### src/rtl/vga_ball_engine.sv
`default_nettype none
// ============================================================================
//  Module   : vga_ball_engine
//  Brief    : Single-clock VGA timing generator with pixel clock-enable
//             divider and a square ball renderer. The ball is steered by
//             buttons (manual) or bounces off the screen edges (bounce).
//  Revision : 1.0 - initial release
// ============================================================================
module vga_ball_engine #(
   parameter int   CLK_DIV    = 2,
   parameter int   H_ACTIVE   = 640,
   parameter int   H_FP       = 16,
   parameter int   H_SYNC     = 96,
   parameter int   H_BP       = 48,
   parameter int   V_ACTIVE   = 480,
   parameter int   V_FP       = 10,
   parameter int   V_SYNC     = 2,
   parameter int   V_BP       = 33,
   parameter logic SYNC_POL   = 1'b0,
   parameter int   BALL_SIZE  = 8,
   parameter int   RGB_W      = 3,
   parameter logic [RGB_W-1:0] BALL_COLOR = 3'b111,
   parameter logic [RGB_W-1:0] BG_COLOR   = 3'b001,
   localparam int  c_H_TOTAL  = H_ACTIVE + H_FP + H_SYNC + H_BP,
   localparam int  c_V_TOTAL  = V_ACTIVE + V_FP + V_SYNC + V_BP,
   localparam int  c_X_W      = $clog2(c_H_TOTAL),
   localparam int  c_Y_W      = $clog2(c_V_TOTAL)
) (
   input  logic             clk,
   input  logic             reset,
   input  logic             mode,
   input  logic             up,
   input  logic             down,
   input  logic             left,
   input  logic             right,
   input  logic [2:0]       speed,
   output logic             h_sync,
   output logic             v_sync,
   output logic [RGB_W-1:0] rgb,
   output logic             active_area,
   output logic [c_X_W-1:0] coord_x,
   output logic [c_Y_W-1:0] coord_y,
   output logic             frame_tick
);

   localparam int c_XMAX     = H_ACTIVE - BALL_SIZE;
   localparam int c_YMAX     = V_ACTIVE - BALL_SIZE;
   localparam int c_HS_START = H_ACTIVE + H_FP;
   localparam int c_HS_END   = H_ACTIVE + H_FP + H_SYNC - 1;
   localparam int c_VS_START = V_ACTIVE + V_FP;
   localparam int c_VS_END   = V_ACTIVE + V_FP + V_SYNC - 1;

   logic pe;

   // Pixel enable: divider counter, or a constant enable when CLK_DIV is 1
   generate
      if (CLK_DIV == 1) begin : g_div_bypass
         assign pe = 1'b1;
      end else begin : g_div
         localparam int c_DIV_W = $clog2(CLK_DIV);
         logic [c_DIV_W-1:0] div_q, div_d;

         // Next divider value, wrapping at CLK_DIV-1
         always_comb begin
            div_d = div_q + 1'b1;
            if (div_q == c_DIV_W'(CLK_DIV - 1)) begin
               div_d = '0;
            end
         end

         // Divider register
         always_ff @(posedge clk or negedge reset) begin
            if (!reset) begin
               div_q <= '0;
            end else begin
               div_q <= div_d;
            end
         end

         assign pe = (div_q == c_DIV_W'(CLK_DIV - 1));
      end
   endgenerate

   logic [c_X_W-1:0] h_cnt_q, h_cnt_d;
   logic [c_Y_W-1:0] v_cnt_q, v_cnt_d;
   logic             h_last, v_last;

   assign h_last     = (h_cnt_q == c_X_W'(c_H_TOTAL - 1));
   assign v_last     = (v_cnt_q == c_Y_W'(c_V_TOTAL - 1));
   assign frame_tick = pe && h_last && v_last;

   // Raster counters advance once per pixel period
   always_comb begin
      h_cnt_d = h_cnt_q;
      v_cnt_d = v_cnt_q;
      if (pe) begin
         if (h_last) begin
            h_cnt_d = '0;
            v_cnt_d = v_last ? '0 : v_cnt_q + 1'b1;
         end else begin
            h_cnt_d = h_cnt_q + 1'b1;
         end
      end
   end

   // Two-flop synchronisers for the buttons: {up, down, left, right}
   logic [3:0] btn_meta_q, btn_meta_d, btn_sync_q, btn_sync_d;
   always_comb begin
      btn_meta_d = {up, down, left, right};
      btn_sync_d = btn_meta_q;
   end

   logic btn_up, btn_down, btn_left, btn_right;
   assign btn_up    = btn_sync_q[3];
   assign btn_down  = btn_sync_q[2];
   assign btn_left  = btn_sync_q[1];
   assign btn_right = btn_sync_q[0];

   // Ball state
   logic [c_X_W-1:0] bx_q, bx_d;
   logic [c_Y_W-1:0] by_q, by_d;
   logic             dx_q, dx_d, dy_q, dy_d;

   // One extra bit so a move past either edge is visible before clamping
   logic [c_X_W:0] x_inc, x_dec;
   logic [c_Y_W:0] y_inc, y_dec;
   logic           x_over, x_under, y_over, y_under;

   assign x_inc   = {1'b0, bx_q} + (c_X_W + 1)'(speed);
   assign x_dec   = {1'b0, bx_q} - (c_X_W + 1)'(speed);
   assign y_inc   = {1'b0, by_q} + (c_Y_W + 1)'(speed);
   assign y_dec   = {1'b0, by_q} - (c_Y_W + 1)'(speed);
   assign x_over  = (x_inc > (c_X_W + 1)'(c_XMAX));
   assign y_over  = (y_inc > (c_Y_W + 1)'(c_YMAX));
   assign x_under = x_dec[c_X_W];
   assign y_under = y_dec[c_Y_W];

   // Ball movement, evaluated only at the frame boundary
   always_comb begin
      bx_d = bx_q;
      by_d = by_q;
      dx_d = dx_q;
      dy_d = dy_q;
      if (frame_tick) begin
         if (mode) begin
            if (dx_q) begin
               if (x_over) begin
                  bx_d = c_X_W'(c_XMAX);
                  dx_d = 1'b0;
               end else begin
                  bx_d = x_inc[c_X_W-1:0];
               end
            end else if (x_under) begin
               bx_d = '0;
               dx_d = 1'b1;
            end else begin
               bx_d = x_dec[c_X_W-1:0];
            end
            if (dy_q) begin
               if (y_over) begin
                  by_d = c_Y_W'(c_YMAX);
                  dy_d = 1'b0;
               end else begin
                  by_d = y_inc[c_Y_W-1:0];
               end
            end else if (y_under) begin
               by_d = '0;
               dy_d = 1'b1;
            end else begin
               by_d = y_dec[c_Y_W-1:0];
            end
         end else begin
            if (btn_right && !btn_left) begin
               bx_d = x_over ? c_X_W'(c_XMAX) : x_inc[c_X_W-1:0];
            end else if (btn_left && !btn_right) begin
               bx_d = x_under ? '0 : x_dec[c_X_W-1:0];
            end
            if (btn_down && !btn_up) begin
               by_d = y_over ? c_Y_W'(c_YMAX) : y_inc[c_Y_W-1:0];
            end else if (btn_up && !btn_down) begin
               by_d = y_under ? '0 : y_dec[c_Y_W-1:0];
            end
         end
      end
   end

   // Pixel classification from the current counter state
   logic in_ball_x, in_ball_y, active, hs_win, vs_win;
   assign in_ball_x = (h_cnt_q >= bx_q) &&
                      ({1'b0, h_cnt_q} < ({1'b0, bx_q} + (c_X_W + 1)'(BALL_SIZE)));
   assign in_ball_y = (v_cnt_q >= by_q) &&
                      ({1'b0, v_cnt_q} < ({1'b0, by_q} + (c_Y_W + 1)'(BALL_SIZE)));
   assign active    = (h_cnt_q < c_X_W'(H_ACTIVE)) && (v_cnt_q < c_Y_W'(V_ACTIVE));
   assign hs_win    = (h_cnt_q >= c_X_W'(c_HS_START)) && (h_cnt_q <= c_X_W'(c_HS_END));
   assign vs_win    = (v_cnt_q >= c_Y_W'(c_VS_START)) && (v_cnt_q <= c_Y_W'(c_VS_END));

   logic             h_sync_q, h_sync_d, v_sync_q, v_sync_d;
   logic             active_q, active_d;
   logic [RGB_W-1:0] rgb_q, rgb_d;
   logic [c_X_W-1:0] coord_x_q, coord_x_d;
   logic [c_Y_W-1:0] coord_y_q, coord_y_d;

   // Video outputs are captured together on pe so they stay aligned
   always_comb begin
      h_sync_d  = h_sync_q;
      v_sync_d  = v_sync_q;
      active_d  = active_q;
      rgb_d     = rgb_q;
      coord_x_d = coord_x_q;
      coord_y_d = coord_y_q;
      if (pe) begin
         h_sync_d  = hs_win ? SYNC_POL : ~SYNC_POL;
         v_sync_d  = vs_win ? SYNC_POL : ~SYNC_POL;
         active_d  = active;
         coord_x_d = h_cnt_q;
         coord_y_d = v_cnt_q;
         if (!active) begin
            rgb_d = '0;
         end else if (in_ball_x && in_ball_y) begin
            rgb_d = BALL_COLOR;
         end else begin
            rgb_d = BG_COLOR;
         end
      end
   end

   // All state registers with asynchronous reset
   always_ff @(posedge clk or negedge reset) begin
      if (!reset) begin
         h_cnt_q    <= '0;
         v_cnt_q    <= '0;
         btn_meta_q <= '0;
         btn_sync_q <= '0;
         bx_q       <= c_X_W'(c_XMAX / 2);
         by_q       <= c_Y_W'(c_YMAX / 2);
         dx_q       <= 1'b1;
         dy_q       <= 1'b1;
         h_sync_q   <= ~SYNC_POL;
         v_sync_q   <= ~SYNC_POL;
         active_q   <= 1'b0;
         rgb_q      <= '0;
         coord_x_q  <= '0;
         coord_y_q  <= '0;
      end else begin
         h_cnt_q    <= h_cnt_d;
         v_cnt_q    <= v_cnt_d;
         btn_meta_q <= btn_meta_d;
         btn_sync_q <= btn_sync_d;
         bx_q       <= bx_d;
         by_q       <= by_d;
         dx_q       <= dx_d;
         dy_q       <= dy_d;
         h_sync_q   <= h_sync_d;
         v_sync_q   <= v_sync_d;
         active_q   <= active_d;
         rgb_q      <= rgb_d;
         coord_x_q  <= coord_x_d;
         coord_y_q  <= coord_y_d;
      end
   end

   assign h_sync      = h_sync_q;
   assign v_sync      = v_sync_q;
   assign active_area = active_q;
   assign rgb         = rgb_q;
   assign coord_x     = coord_x_q;
   assign coord_y     = coord_y_q;

endmodule
`default_nettype wire

### config.mk
export PLATFORM = asap7
export DESIGN_NAME = vga_ball_engine
export DESIGN_NICKNAME = d
export VERILOG_FILES = /design/src/rtl/vga_ball_engine.sv
export SDC_FILE = /design/constraint.sdc
export NUM_CORES = 1
export LEC_CHECK = 0
export ABC_AREA = 1
export BUFFER_PORTS_ARGS = -buffer_cell BUFx4_ASAP7_75t_R
export CELL_PAD_IN_SITES_DETAIL_PLACEMENT = 1
export CELL_PAD_IN_SITES_GLOBAL_PLACEMENT = 1
export CORE_MARGIN = 0.75
export CORE_UTILIZATION = 40
export CORNER = TC
export DETAILED_ROUTE_END_ITERATION = 7
export GPL_ROUTABILITY_DRIVEN = 0
export HOLD_SLACK_MARGIN = 8.0
export MAX_ROUTING_LAYER = M5
export PLACE_DENSITY = 0.79
export SLEW_MARGIN = 20
export SYNTH_ARGS = -nofsm -noshare
export SYNTH_HDL_FRONTEND = slang
export SYNTH_SLANG_ARGS = --single-unit
### constraint.sdc
# times in ps, capacitances in fF
create_clock -name clk -period 440 [get_ports clk]
set_input_delay 66 -clock clk [delete_from_list [all_inputs] [get_ports clk]]
set_output_delay 66 -clock clk [all_outputs]
set_load 0.5 [all_outputs]
== Word level (Yosys, flattened, before mapping) ==
Cells that the tools add are included.
Operators by class
  add/sub/neg operators: 9
  multipliers: 0
  divide/modulo/power cells: 0
  magnitude comparators: 12
  equal/unequal tests: 2
  shifts and indexed selects: 0
  muxes and demuxes: 25
  bitwise gates (word level): 0
  reductions and logical operators: 22
Operators by type and width (count)
  10-bit two-way mux: 14
  10-bit by 3-bit adder with 11-bit output: 2
  10-bit by 4-bit adder with 11-bit output (second input constant): 2
  10-bit by 11-bit < comparator with 1-bit output: 2
  10-bit by 3-bit subtractor with 11-bit output: 2
  10-bit by 1-bit adder with 10-bit output (second input constant): 2
  10-bit == test (second input constant): 2
  10-bit greater-or-equal comparator: 2
  1-bit logical AND: 12
  11-bit by 10-bit > comparator with 1-bit output (second input constant): 1
  11-bit by 9-bit > comparator with 1-bit output (second input constant): 1
  10-bit greater-or-equal comparator (second input constant): 1
  10-bit by 9-bit greater-or-equal comparator with 1-bit output (second input constant): 1
  10-bit less-or-equal comparator (second input constant): 1
  10-bit by 9-bit less-or-equal comparator with 1-bit output (second input constant): 1
  10-bit < comparator (second input constant): 1
  10-bit by 9-bit < comparator with 1-bit output (second input constant): 1
  1-bit two-way mux: 9
  2-bit AND reduction: 4
  3-bit two-way mux: 2
  3-bit nonzero test: 2
  1-bit logical NOT: 4
  1-bit adder (second input constant): 1
Storage, ports and cells
  flip-flop bits (word level): 77
  latch bits: 0
  memory bits (writable): 0
  memory bits (read-only): 0
  bits of input ports: 10
  output and inout bits: 27
  word-level logic and storage cells: 85
  memories: 0

== Logic depth before layout (Yosys ltp) ==
Gate-level depths: netlist of the first run.
  depth in word-level cells: 6
  mapped depth: 13
  gate-level depth less buffers: 13

== Least setup slack after synthesis of the first run ==
Ideal clock, no wire load.
  path type: register -> register
  start: register bx_q[1]
  end: register bx_q[5]
  library setup time: 25.0 ps
  data arrival time: 320.6 ps
  required time: 415.0 ps
  slack: 94.4 ps
  stages on the path, launching flop included: 12
  buffers on the path: 0
  period minus slack after synthesis: 345.6 ps
  path through: DFFASRHQNx1 -> INVx5 -> NAND2x1 -> NAND2x1 -> AOI21x1 -> NAND2x1 -> OAI21x1 -> NOR2x1 -> NAND2x1 -> AOI21x1 -> NOR3x1 -> OAI21x1
On the way
  longest elaborated chain between the ends: 5
  elaborated cells between the ends (all ways): 9
  classes of those cells: add/sub (2); order compare (1); mux (6)
Ends and longest elaborated chain
  start: declaration: line 120  | logic [c_X_W-1:0] bx_q, bx_d;
  start signal: assignment: line 234  | bx_q <= c_X_W'(c_XMAX / 2);
  10-bit by 3-bit adder with 11-bit output or 10-bit by 3-bit subtractor with 11-bit output (tied branches): line 129, 130
  11-bit by 10-bit > comparator with 1-bit output or 10-bit two-way mux (tied branches): line 133, 153, 176
  10-bit two-way mux, on equally long branches: line 147, 174, 175
  10-bit two-way mux, on equally long branches: line 173, 146
  10-bit two-way mux *: line 145  | if (mode) begin
Mark *: on every way between the ends. The rest lies on a longest branch, timed or not. The select of a mux whose other input is x is not followed.
A chain may end at the register's enable or synchronous reset.

== Worst setup path in the final report of the first run ==
  start: register h_cnt_q[0]
  end: output port frame_tick
On the way
  longest elaborated chain between the ends: 3
Ends and longest elaborated chain
  start: declaration: line 84  | logic [c_X_W-1:0] h_cnt_q, h_cnt_d;
  start signal: assignment: line 245  | h_cnt_q <= h_cnt_d;
  10-bit == test: line 88  | assign h_last = (h_cnt_q == c_X_W'(c_H_TOTAL - 1));
  1-bit logical AND (2 in a row): line 90  | assign frame_tick = pe && h_last && v_last;
  end: declaration: line 43  | output logic frame_tick
No other way between the ends.

==> metrics list, run 1 <==
- The flow ran to the end, and the final reports show no timing, DRC or antenna violations.
* Horizontal extent of the die: between 15 and 20 um
- The wire-length estimate of the detail-placed layout is approximately 1400 um.
- Area enclosed by the die boundary: 267 um2
- Req. time, crit path: around 370 ps
- Final std cell area, no fill: 98.7 um2
* Setup Viol. Count Final: 0
* Count of max-cap constraint violations: 0
* Pin count of the biggest net entering global routing: 63
- Traced cell by cell, the critical path runs through OR4x1, NOR2x1, NAND2x1, NOR2x2, NAND2x1, INVx1, BUFx4.
- RR Endpoint: by_q[3]
* Delay contributed by the slowest stage of the critical path: between 80 and 90 ps
- Cell type contributing the most total cell area after synthesis: DFFASRHQNx1_ASAP7_75t_R
- Post-route worst setup slack: 23.8 ps
- CTS sink cnt: 75
* Placed cell areas: around 97 um2
* Normalized max-slew margin: 0.468
- Critical R2R Launch: by_q[1]
* Slowest CP cell: DFFASRHQNx1_ASAP7_75t_R
* Maximum ir drop on the vdd rail: roughly 1.3 mV
- The library cells used most frequently in the layout, excluding fill and tap cells, are INVx1_ASAP7_75t_R, NOR2x1_ASAP7_75t_R, NAND2x1_ASAP7_75t_R.
- Cell Rows: 54
* Number of max-slew violations in the final report: 0
- In the final design database the tool counted ~830 nets.
- Counting cells, the worst reg-to-reg path comes to 11.
* Worst Setup Path Type: reg2out
* Share of the core filled with cells in the final layout: 0.457
* Average cell area after synthesis: 0.124 um2
- Fin Hold WS: 20.1 ps
- Counting along the longest clock path gives a buffer depth of 2.
* Cell types occupying the most area after synthesis: DFFASRHQNx1_ASAP7_75t_R, NOR2x1_ASAP7_75t_R, NAND2x1_ASAP7_75t_R
- Netlist cell types: 38
- Number of DRC markers in iteration 0: 132
- Dividing the detail-routed wire length by the instance count gives around 1.9 um.
- Class of the most critical hold timing path: in2reg
- The worst hold path begins at up.
- Number of port buffers: 36
- Congestion Overflow GR: 0
- For this configuration, the core starts out at a cell density of 0.409.
- Final hold violation count: 0
- Leakage power total: 0.0796 uW
* Area overhead of the layout relative to synthesis: 11.9%
- Cells on Worst Hold Path: 2
- Power density over the cells: 3720 mW/mm2
* Sequential element share of the synthesized area: 0.323
* Setup repair after global routing missed its margin: false
- Leaving out fill and tap cells, the most frequent cell in the layout is INVx1_ASAP7_75t_R.
- Wire length of the first global-routing pass: approximately 2800 um
- Share of cells above drive strength 1: 0.211
- After clock tree synthesis, the setup repair step added 0 buffers.
* Maximum net fanout on the critical path: 9
- TritonCTS built the clock tree.
- Number of H-tree branching levels: 3
* Wirelength, routed: between 1500 and 2000 um
- Wire length on M4: 97 um
- In the final timing run, aggregate negative setup slack is 0 ps.
- Core region area: roughly 220 um2
- The cell that appears most often on the critical path is NAND2x1_ASAP7_75t_R.
- For the worst-skew pair, the clock arrives at the later sink with an insertion delay of about 67 ps.
* Count of filler cells inserted in the layout: between 1k and 1.5k
- Among all flip-flop cells after synthesis, the most frequent one is DFFASRHQNx1_ASAP7_75t_R.
- Gr usage total: 0.109
- STA classifies the critical path startpoint as a flip-flop.
- Via total after detailed routing: a little over 6k
- Number of diodes: 0
- The first TritonRoute pass finished after 4 iterations.
- M3 WL: 876 um
* Share of synthesized flip-flops with an asynchronous set or reset: 1.00
* Arrival time worst endpoint: between 300 and 400 ps
* Antenna Violating Nets Remaining: 0
* Worst Path Buf+Inv: 2
- Worst-case hold path end point: btn_meta_q[3]
- Post-synthesis register bit count: 75
- TritonCTS created 9 clock buffers.
- For the final database, setup skew stands at ~6 ps.
- In the routed design, unresolved DRC markers number 0.
- The share of synthesized area in the top cell type comes to 0.323.
- Across all register-to-register paths, the minimum setup slack is 61 ps.
- After detailed routing, the number of vias per cell comes to 6.53.
- The number of global-route vias before repair is around 5.7k.
* Synth warnings: 1
* Critical Path Sink Type: output port
- At the pin with the least slew margin, the transition time is between 150 and 200 ps.
- Netlist Area Pre-Place: between 80 and 90 um2
* Clock transition at the register clock pins on the worst setup and hold paths after CTS: between 20 and 30 ps
- Post-placement worst setup slack: about 57 ps
- Kind of cell adding the most delay to the critical path: simple AND/OR/NAND/NOR gates
* # IOs: 37
* Wire length the detailed router placed on M2: 775 um
* Final clock period utilization by the worst path: 0.946
- The tree is rooted in a BUFx4_ASAP7_75t_R.
- Upper clock frequency limit: roughly 2.4 GHz
- The die is 16.3 um tall.
- Post-layout minimum cycle time: 416 ps
- The cell count after synthesis came out at approximately 700.
area by class of cell:
class / count / area, um2 / area share
Inverter: 120 / 5.41 / 0.0548
Tie cell: 75 / 3.28 / 0.0332
Clock buffer: 12 / 1.47 / 0.0149
Timing Repair Buffer: 54 / 5.19 / 0.0526
Sequential cell: 75 / 28.4 / 0.288
Tap cell: 108 / 3.15 / 0.0319
Multi-Input combinational cell: 476 / 51.4 / 0.520
Clock inverter: 4 / 0.379 / 0.00384
what timing repair did:
| action | 4_1_cts | 5_1_grt |
|---|---|---|
| gates resized for setup | 0 | 1 |
| hold buffers | 4 | 0 |
| setup endpoints to repair | 0 | 1 |
| endpoints found under the hold margin | 4 | 0 |
synth_stat cells, drive strengths merged (15+ instances only):
cell       instances
AND3              22
AO21              41
XOR2              32
AOI21             42
OA21              15
NAND3             15
DFFASRHQN         75
OAI21             41
BUF               36
INV              120
NOR2             103
NAND2             78
AND2              18
how the worst max path moves through the flow:
stage / start / end / slack, ps / cells past startpoint
after detailed placement: by_q[1] / by_q[3] / 57 / 11
final: h_cnt_q[0] / frame_tick / 24 / 7
after CTS: h_cnt_q[8] / frame_tick / 14 / 7
after floorplan: bx_q[1] / bx_q[5] / 94 / 11
after global placement: bx_q[1] / bx_q[3] / 65 / 11
after global routing: h_cnt_q[0] / frame_tick / 6 / 7
kinds of logic (layout without fill, tap and decap cells):
group | after synthesis | in the layout | synth area share
adder cells (fa/ha/maj) | 8 | 8 | 0.0152
AO/OA/AOI/OAI | 159 | 159 | 0.201
XOR/XNOR | 40 | 40 | 0.0728
AND/OR/NAND/NOR | 269 | 269 | 0.293
buffers and inverters | 156 | 190 | 0.0943
flip-flops | 75 | 75 | 0.323
other | 1 | 75 | 0.000496
state kept, by name, indices dropped and copies added (netlist names):
register and count:
btn_meta_q 4, btn_sync_q 4, bx_q 10, by_q 10
coord_x 10, coord_y 10, dx_q 1, dy_q 1
g_div.div_q 1, h_cnt_q 10, h_sync 1, rgb 2
v_cnt_q 10, v_sync 1
layer usage:
layer / part of all wire / track usage / up-vias
M7: 0 / - / -
M3: 0.49 / 0.169 / 210
M5: 0.012 / 0.0172 / 0
M2: 0.44 / 0.209 / 3441
M4: 0.055 / 0.0138 / 19
M1: - / - / 2361
M6: 0 / - / 0
worst reg2reg max path, stage delays in order, from the launching register on:
cell                     delay, ps
DFFASRHQNx1_ASAP7_75t_R         92
INVx2_ASAP7_75t_R               43
FAx1_ASAP7_75t_R                68
INVx1_ASAP7_75t_R               19
NOR2x1_ASAP7_75t_R              16
AOI21x1_ASAP7_75t_R             15
OAI21x1_ASAP7_75t_R             16
NAND2x1_ASAP7_75t_R             14
AOI21x1_ASAP7_75t_R             20
NAND2x2_ASAP7_75t_R             28
OAI21x1_ASAP7_75t_R             18
OAI21x1_ASAP7_75t_R             14
where the power goes:
part	total, uW	leakage [uW]	switching (uW)	internal (uW)
combinational	78.9	0.0648	50.9	27.9
clock	147	0.00232	80.4	66.5
sequential	142	0.0124	3.76	138
total	367	0.0796	135	232
metrics by stage:
stage                     cells  total power [uW]
after floorplan             782               213
after global routing        924               379
after global placement      904               224
after detailed placement    904               224
final                       924               367
after CTS                   924               368
No activity file was read; power rests on OpenSTA's default activity.
==> run 2: changes to the inputs <==
--- a/config.mk
+++ b/config.mk
@@ -9,6 +9,7 @@
 export BUFFER_PORTS_ARGS = -buffer_cell BUFx4_ASAP7_75t_R
 export CELL_PAD_IN_SITES_DETAIL_PLACEMENT = 1
 export CELL_PAD_IN_SITES_GLOBAL_PLACEMENT = 1
+export CORE_ASPECT_RATIO = 1.4
 export CORE_MARGIN = 0.75
 export CORE_UTILIZATION = 40
 export CORNER = TC
==> run 2 against run 1 <==
Total power decreased by 3.3%. Combinational power increased by 0.9%. First-iteration DRC count decreased by 25%. Core utilization increased by 0.37 points. Clock power decreased by 9%. Sequential power about the same. Worst setup slack got worse by 1.5 ps. Largest power group is now sequential cells. Clock skew decreased by 0.74 ps. Routed wire length increased by 5.0%. Critical endpoint unchanged.
==> metrics list, run 2 (synthesized netlist as in run 1, its figures left out) <==
- Result of the run: completed (unchanged)
* TritonCTS clock tree: built (unchanged)
* Layout Cells excl Fill: 948 (was 924)
- The final hold violation count was 0 (unchanged).
- The final routed wire length divided by cell count came to 1.96 um (was 1.92 um).
- The total CTS buffers came to 9 (unchanged).
* Wirelength, routed: 1860 um (was 1770 um)
* Via total after detailed routing: 6,051 (was 6,031)
- The power density over the cells came to 3560 mW/mm2 (was 3720 mW/mm2).
- Final clock period utilization by the worst path: 0.949 (was 0.946)
- The actual slew at the worst max-slew pin is 139 ps (was 170 ps).
- The core region area is 216 um2 (about the same).
- The fraction of layout instances using a drive strength above 1 is 0.213 (was 0.211).
- Postcts setup bufs: 0 (unchanged)
- Post-placement worst setup slack: 57.6 ps (was 57.2 ps)
* Commonest cells after routing, fill and taps aside: INVx1_ASAP7_75t_R, NOR2x1_ASAP7_75t_R, NAND2x1_ASAP7_75t_R (unchanged)
* Req. time, crit path: 374 ps (about the same)
- The number of global-route vias before repair was 6,067 (was 5,691).
- Antenna Violating Nets Remaining: 0 (unchanged)
- The peak supply drop came to 1.29 mV (was 1.28 mV).
* Count of max-cap constraint violations: 0 (unchanged)
* CTS sink cnt: 75 (unchanged)
- Cell Rows: 64 (was 54)
* Normalized max-slew margin: 0.565 (was 0.468)
- Maximum net fanout on the critical path: 9 (unchanged)
- The number of fill cells in the layout was 1,498 (was 1,468).
* Fin Hold WS: 17.8 ps (was 20.1 ps)
- Worst R2R Path Depth: 11 (unchanged)
- Number of port buffers: 36 (unchanged)
- Longest Clk Path Bufs: 2 (unchanged)
* Leakage power total: 0.0800 uW (was 0.0796 uW)
- The detailed router's first-iteration violation count came to 99 (was 132).
* Area overhead of the layout relative to synthesis: 13.2% (was 11.9%)
- The count of pins over their slew limit is 0 (unchanged).
* Upper clock frequency limit: 2.39 GHz (was 2.40 GHz)
- Setup repair after global routing missed its margin: false (unchanged).
- Setup slack on the worst flop-to-flop path: 59 ps (was 61 ps)
* Post-route worst setup slack: 22.2 ps (was 23.8 ps)
* Die height: 19.1 um (was 16.3 um)
- Commonest non-fill, non-tap cell in the layout: INVx1_ASAP7_75t_R (unchanged)
- The root cell of the clock tree was BUFx4_ASAP7_75t_R (unchanged).
- # IOs: 37 (unchanged)
- Critical R2R Launch: by_q[1] (unchanged)
* Critical Path Sink Type: output port (unchanged)
- The largest net degree at the start of global routing came to 48 (was 63).
- Half-perimeter wire length of the detailed placement result: 1500 um (was 1400 um)
- Worst clock skew: 5.14 ps (was 5.88 ps)
* Setup Viol. Count Final: 0 (unchanged)
- Horizontal extent of the die: 14.0 um (was 16.3 um)
- Worst skew pair latency: 68 ps (was 67 ps)
- The type of the setup path with the least slack is reg2out (unchanged).
* DRC violation count after routing: 0 (unchanged)
* Length of the first detailed-routing pass in iterations: 4 (unchanged)
* Clock transition at the register clock pins on the worst setup and hold paths after CTS: 28 ps (about the same)
- Setup TNS: 0 ps (unchanged)
- The initial standard-cell utilization of the core came to 0.407 (was 0.409).
- The antenna diode instance count was 0 (unchanged).
- Gr usage total: 0.117 (was 0.109)
* Mean number of vias per cell: 6.38 (was 6.53)
- Inst Count DP: 928 (was 904)
* Number of H-tree branching levels: 3 (unchanged)
- Arrival time worst endpoint: 352 ps (was 350 ps)
- Congestion Overflow GR: 0 (unchanged)
- The class of the tightest hold or removal check is in2async (was in2reg).
- The end of the worst register-to-register path is by_q[2] (was by_q[3]).
- Area enclosed by the die boundary: 268 um2 (was 267 um2)
* Nets: 829 (was 825)
- Startpoint types: flip-flop (unchanged)
- Post-layout minimum cycle time: 418 ps (was 416 ps)
* Wire length of the first global-routing pass: 3020 um (was 2850 um)
[run 2: cell types whose count changed in the layout (fill, tap and decap cells not counted)]
cell	previous run	this run
CKINVDCx6p67_ASAP7_75t_R	0	1
BUFx8_ASAP7_75t_R	2	0
INVx6_ASAP7_75t_R	0	1
CKINVDCx5p33_ASAP7_75t_R	0	1
INVx3_ASAP7_75t_R	0	1
INVx4_ASAP7_75t_R	2	1
INVx2_ASAP7_75t_R	7	6
BUFx10_ASAP7_75t_R	1	0
BUFx3_ASAP7_75t_R	14	18
INVx1_ASAP7_75t_R	112	113
[run 2: layout make-up]
class | count | area [um2] | share of cell area
multi-input combinational | 476 | 51.4 | 0.515
inverter | 120 | 5.39 | 0.0541
tie | 75 | 3.28 | 0.0329
sequential | 75 | 28.4 | 0.285
tap | 128 | 3.73 | 0.0374
clock buffer | 9 | 0.919 | 0.00920
clock inverter | 7 | 1.15 | 0.0115
timing repair buffer | 58 | 5.54 | 0.0555
[run 2: routing by layer]
metal / vias to the layer above / track usage / wire length [um]
M1: 2368 / - / -
M6: 0 / - / 0
M5: 0 / 0.0254 / 51
M3: 165 / 0.221 / 1110
M7: - / - / 0
M4: 53 / 0.0158 / 58
M2: 3465 / 0.169 / 639
[run 2: worst max path at each step]
| stage | from | to | slack [ps] | cells after the start |
|---|---|---|---|---|
| after floorplan | bx_q[1] | bx_q[5] | 94 | 11 |
| after global placement | speed[0] | by_q[7] | 59 | 13 |
| after detailed placement | speed[0] | by_q[4] | 58 | 13 |
| after CTS | h_cnt_q[0] | frame_tick | 20 | 7 |
| after global routing | h_cnt_q[9] | frame_tick | 7 | 7 |
| final | h_cnt_q[0] | frame_tick | 22 | 7 |
[run 2: power by group]
group          switching, uW  internal, uW
clock                   86.7          47.3
combinational           51.6          28.0
sequential              3.73           138
[run 2: repair_timing]
| item | CTS | global route |
|---|---|---|
| hold buffers | 4 | 0 |
| gates resized for setup | 0 | 0 |
| hold endpoints to repair | 4 | 0 |
[run 2: metrics by stage]
stage | total power [uW] | instance area [um2] | utilization
final | 355 | 99.8 | 0.461
after global routing | 369 | 99.8 | 0.461
after CTS | 357 | 99.8 | 0.461
after detailed placement | 225 | 97.4 | 0.450
after global placement | 225 | 97.4 | 0.450
after floorplan | 213 | 91.4 | -
[run 2: critical path, stage by stage (launching register included)]
cell and delay [ps]:
DFFASRHQNx1_ASAP7_75t_R 84, OR4x1_ASAP7_75t_R 51, NOR2x1_ASAP7_75t_R 19, NAND2x1_ASAP7_75t_R 22
NOR2x2_ASAP7_75t_R 32, NAND2x1_ASAP7_75t_R 31, INVx1_ASAP7_75t_R 16, BUFx4_ASAP7_75t_R 25
==> run 3: changes to the inputs <==
==> constraint.sdc (replaced) <==
# times in ps, capacitances in fF
create_clock -name clk -period 524 [get_ports clk]
set_input_delay 78.6 -clock clk [delete_from_list [all_inputs] [get_ports clk]]
set_output_delay 78.6 -clock clk [all_outputs]
set_load 0.5 [all_outputs]
==> run 3 against run 2 <==
Clock skew is 0.84 ps lower. Via count is 2.0% lower. Global-route usage is 0.45 points lower.
==> metrics list, run 3 (synthesized netlist as in run 1, its figures left out) <==
* Class of the most critical hold timing path: in2reg (was in2async)
* Core region area: 216 um2 (unchanged)
* Area overhead of the layout relative to synthesis: 11.5% (was 13.2%)
* M3 WL: 1080 um (was 1110 um)
- Arrival time worst endpoint: 357 ps (was 352 ps)
* Upper clock frequency limit: between 2 and 2.5 GHz
- The M4 track demand over resource in global routing is 0.0152 (was 0.0158).
- Postcts setup bufs: 0 (unchanged)
- Horizontal extent of the die: 14.0 um (unchanged)
* Worst Setup Path Type: reg2out (unchanged)
- The detailed placer's ending HPWL is 1430 um (was 1500 um).
- Wire length of the first global-routing pass: 2910 um (was 3020 um)
- Cells on Worst Hold Path: 1
* Area enclosed by the die boundary: 268 um2 (unchanged)
- The path depth of the worst reg2reg path was 11 (unchanged).
- Commonest cells after routing, fill and taps aside: INVx1_ASAP7_75t_R, NOR2x1_ASAP7_75t_R, NAND2x1_ASAP7_75t_R (unchanged)
* Highest-utilization routing layer at the global route stage: M3 (unchanged)
- The routing usage on M2 came to 0.164 (was 0.169).
- Mean number of vias per cell: 6.38 (about the same)
* Length of the first detailed-routing pass in iterations: 3 (was 4)
- The die outline height is 19.1 um (unchanged).
- Result of the run: completed (unchanged)
* Maximum ir drop on the vdd rail: 1.08 mV (was 1.29 mV)
- The number of sinks driven by the clock tree is 75 (unchanged).
* Maximum net fanout on the critical path: 9 (unchanged)
- Number of clock buffers inserted by TritonCTS: 9 (unchanged)
* Number of max-slew violations in the final report: 0 (unchanged)
* Via total after detailed routing: 5,930 (was 6,051)
* Library cell used as clock root buffer: BUFx4_ASAP7_75t_R (unchanged)
- Antenna Violating Nets Remaining: 0 (unchanged)
- WL per Instance: 1.95 um (was 1.96 um)
- The max capacitance violation total is 0 (unchanged).
- The largest net degree at the start of global routing came to 76 (was 48).
* Final hold violation count: 0 (unchanged)
- The most common library cell in the layout ignoring fill and taps is INVx1_ASAP7_75t_R (unchanged).
- Startpoint types: flip-flop (unchanged)
- Power density over the cells: 3150 mW/mm2 (was 3560 mW/mm2)
- The setup violation total in the final timing report is 0 (unchanged).
- Gr usage total: 0.113 (was 0.117)
- The detailed router's first-iteration violation count was 81 (was 99).
- The post-cts hold buffer count is 0 (was 4).
- The setup TNS after final layout came to 0 ps (unchanged).
* Setup repair after global routing missed its margin: false (unchanged)
- Req. time, crit path: 445 ps (was 374 ps)
- Number of H-tree branching levels: 3 (unchanged)
* Via count of the first global-routing pass: 5,839 (was 6,067)
* Number of diodes: 0 (unchanged)
- The register-to-register setup slack was 135 ps (was 59 ps).
* Worst skew pair latency: 66 ps (was 68 ps)
- The sort of element at the end of the critical path is an output port (unchanged).
- Cell Rows: 64 (unchanged)
* Clock transition at the register clock pins on the worst setup and hold paths after CTS: 24 ps (was 28 ps)
- Congestion Overflow GR: 0 (unchanged)
* Most repeated library cell on the critical path: NAND2x1_ASAP7_75t_R (unchanged)
* Worst slew pin tran: 242 ps (was 139 ps)
- The standard cell with the maximum stage delay on the critical path is DFFASRHQNx1_ASAP7_75t_R (unchanged).
* TritonCTS clock tree: built (unchanged)
- The total M4 wirelength after detailed routing is 56 um (was 58 um).
* Longest Clk Path Bufs: 2 (unchanged)
- The relative slew slack is 0.244 (was 0.565).
* Delay contributed by the slowest stage of the critical path: 58 ps (was 84 ps)
* Share of cells above drive strength 1: 0.195 (was 0.213)
- The reported leakage power came to 0.0774 uW (was 0.0800 uW).
* CP cell instances: BUFx3, OR4x1, NOR2x1, NAND2x1, NOR2x2, NAND2x1, INVx1, BUFx4 (was OR4x1, NOR2x1, NAND2x1, NOR2x2, NAND2x1, INVx1, BUFx4)
- Wirelength, routed: 1810 um (was 1860 um)
- The number of gates resized after CTS is 0 (unchanged).
- M3 capacity usage during global routing: 0.212 (was 0.221)
* Worst clock skew: 4.30 ps (was 5.14 ps)
* Post-layout minimum cycle time: approximately 440 ps
- The total DRC errors in the routed layout came to 0 (unchanged).
- Wire length the detailed router placed on M2: 632 um (was 639 um)
- Power consumption: 310 uW (was 355 uW)
* Number of port buffers: 36 (unchanged)
- Nets: 810 (was 829)
- # IOs: 37 (unchanged)
* Final clock period utilization by the worst path: 0.831
- Initial cell density of the core: 0.407 (unchanged)
-- run 3: area by class of cell --
cell class              instances  area (um2)
tie cells                      75        3.28
fillers                      1454         118
repair buffers                 39        3.94
well taps                     128        3.73
flip-flops and latches         75        28.4
multi-input cells             476        51.4
inverters                     120        5.39
clock buffers                  13        1.60
clock inverters                 3       0.510
-- run 3: per-stage QoR --
step / utilization / std cells / setup slack [ps] / hold slack (ps) / cell area, um2
after floorplan: - / 782 / 171 / 46.6 / 91.4
after global placement: 0.444 / 913 / 132 / 46.9 / 96.1
after detailed placement: 0.444 / 913 / 127 / 47.4 / 96.1
after CTS: 0.454 / 929 / 82.8 / 14.3 / 98.2
after global routing: 0.454 / 929 / 68.6 / 11.8 / 98.2
final: 0.454 / 929 / 88.7 / 18.4 / 98.2
-- run 3: metal layers --
layer	up-vias	share of wire
M4	39	0.031
M6	0	0
M1	2330	-
M7	-	0
M5	0	0.023
M3	145	0.60
M2	3416	0.35
-- run 3: final timing paths --
path                          startpoint            end
max in group asynchronous          reset        bx_q[8]
max                           h_cnt_q[3]     frame_tick
min in group asynchronous          reset  btn_meta_q[0]
max reg2reg                      bx_q[1]        bx_q[6]
min                                   up  btn_meta_q[3]
min reg2reg                btn_meta_q[0]  btn_sync_q[0]
-- run 3: worst max-delay path, delay by kind of cell (launching register included) --
family / cells / cell delay, ps
AND/OR/NAND/NOR: 5 / 157
buffers and inverters: 3 / 72
flip-flops: 1 / 58
-- run 3: where the power goes --
part	total (uW)	switching, uW	leakage, uW	internal [uW]
Clock	125	64.7	0.00244	60.1
Sequential	120	4.14	0.0124	116
Combinational	64.8	42.2	0.0625	22.5
Total	310	111	0.0774	198
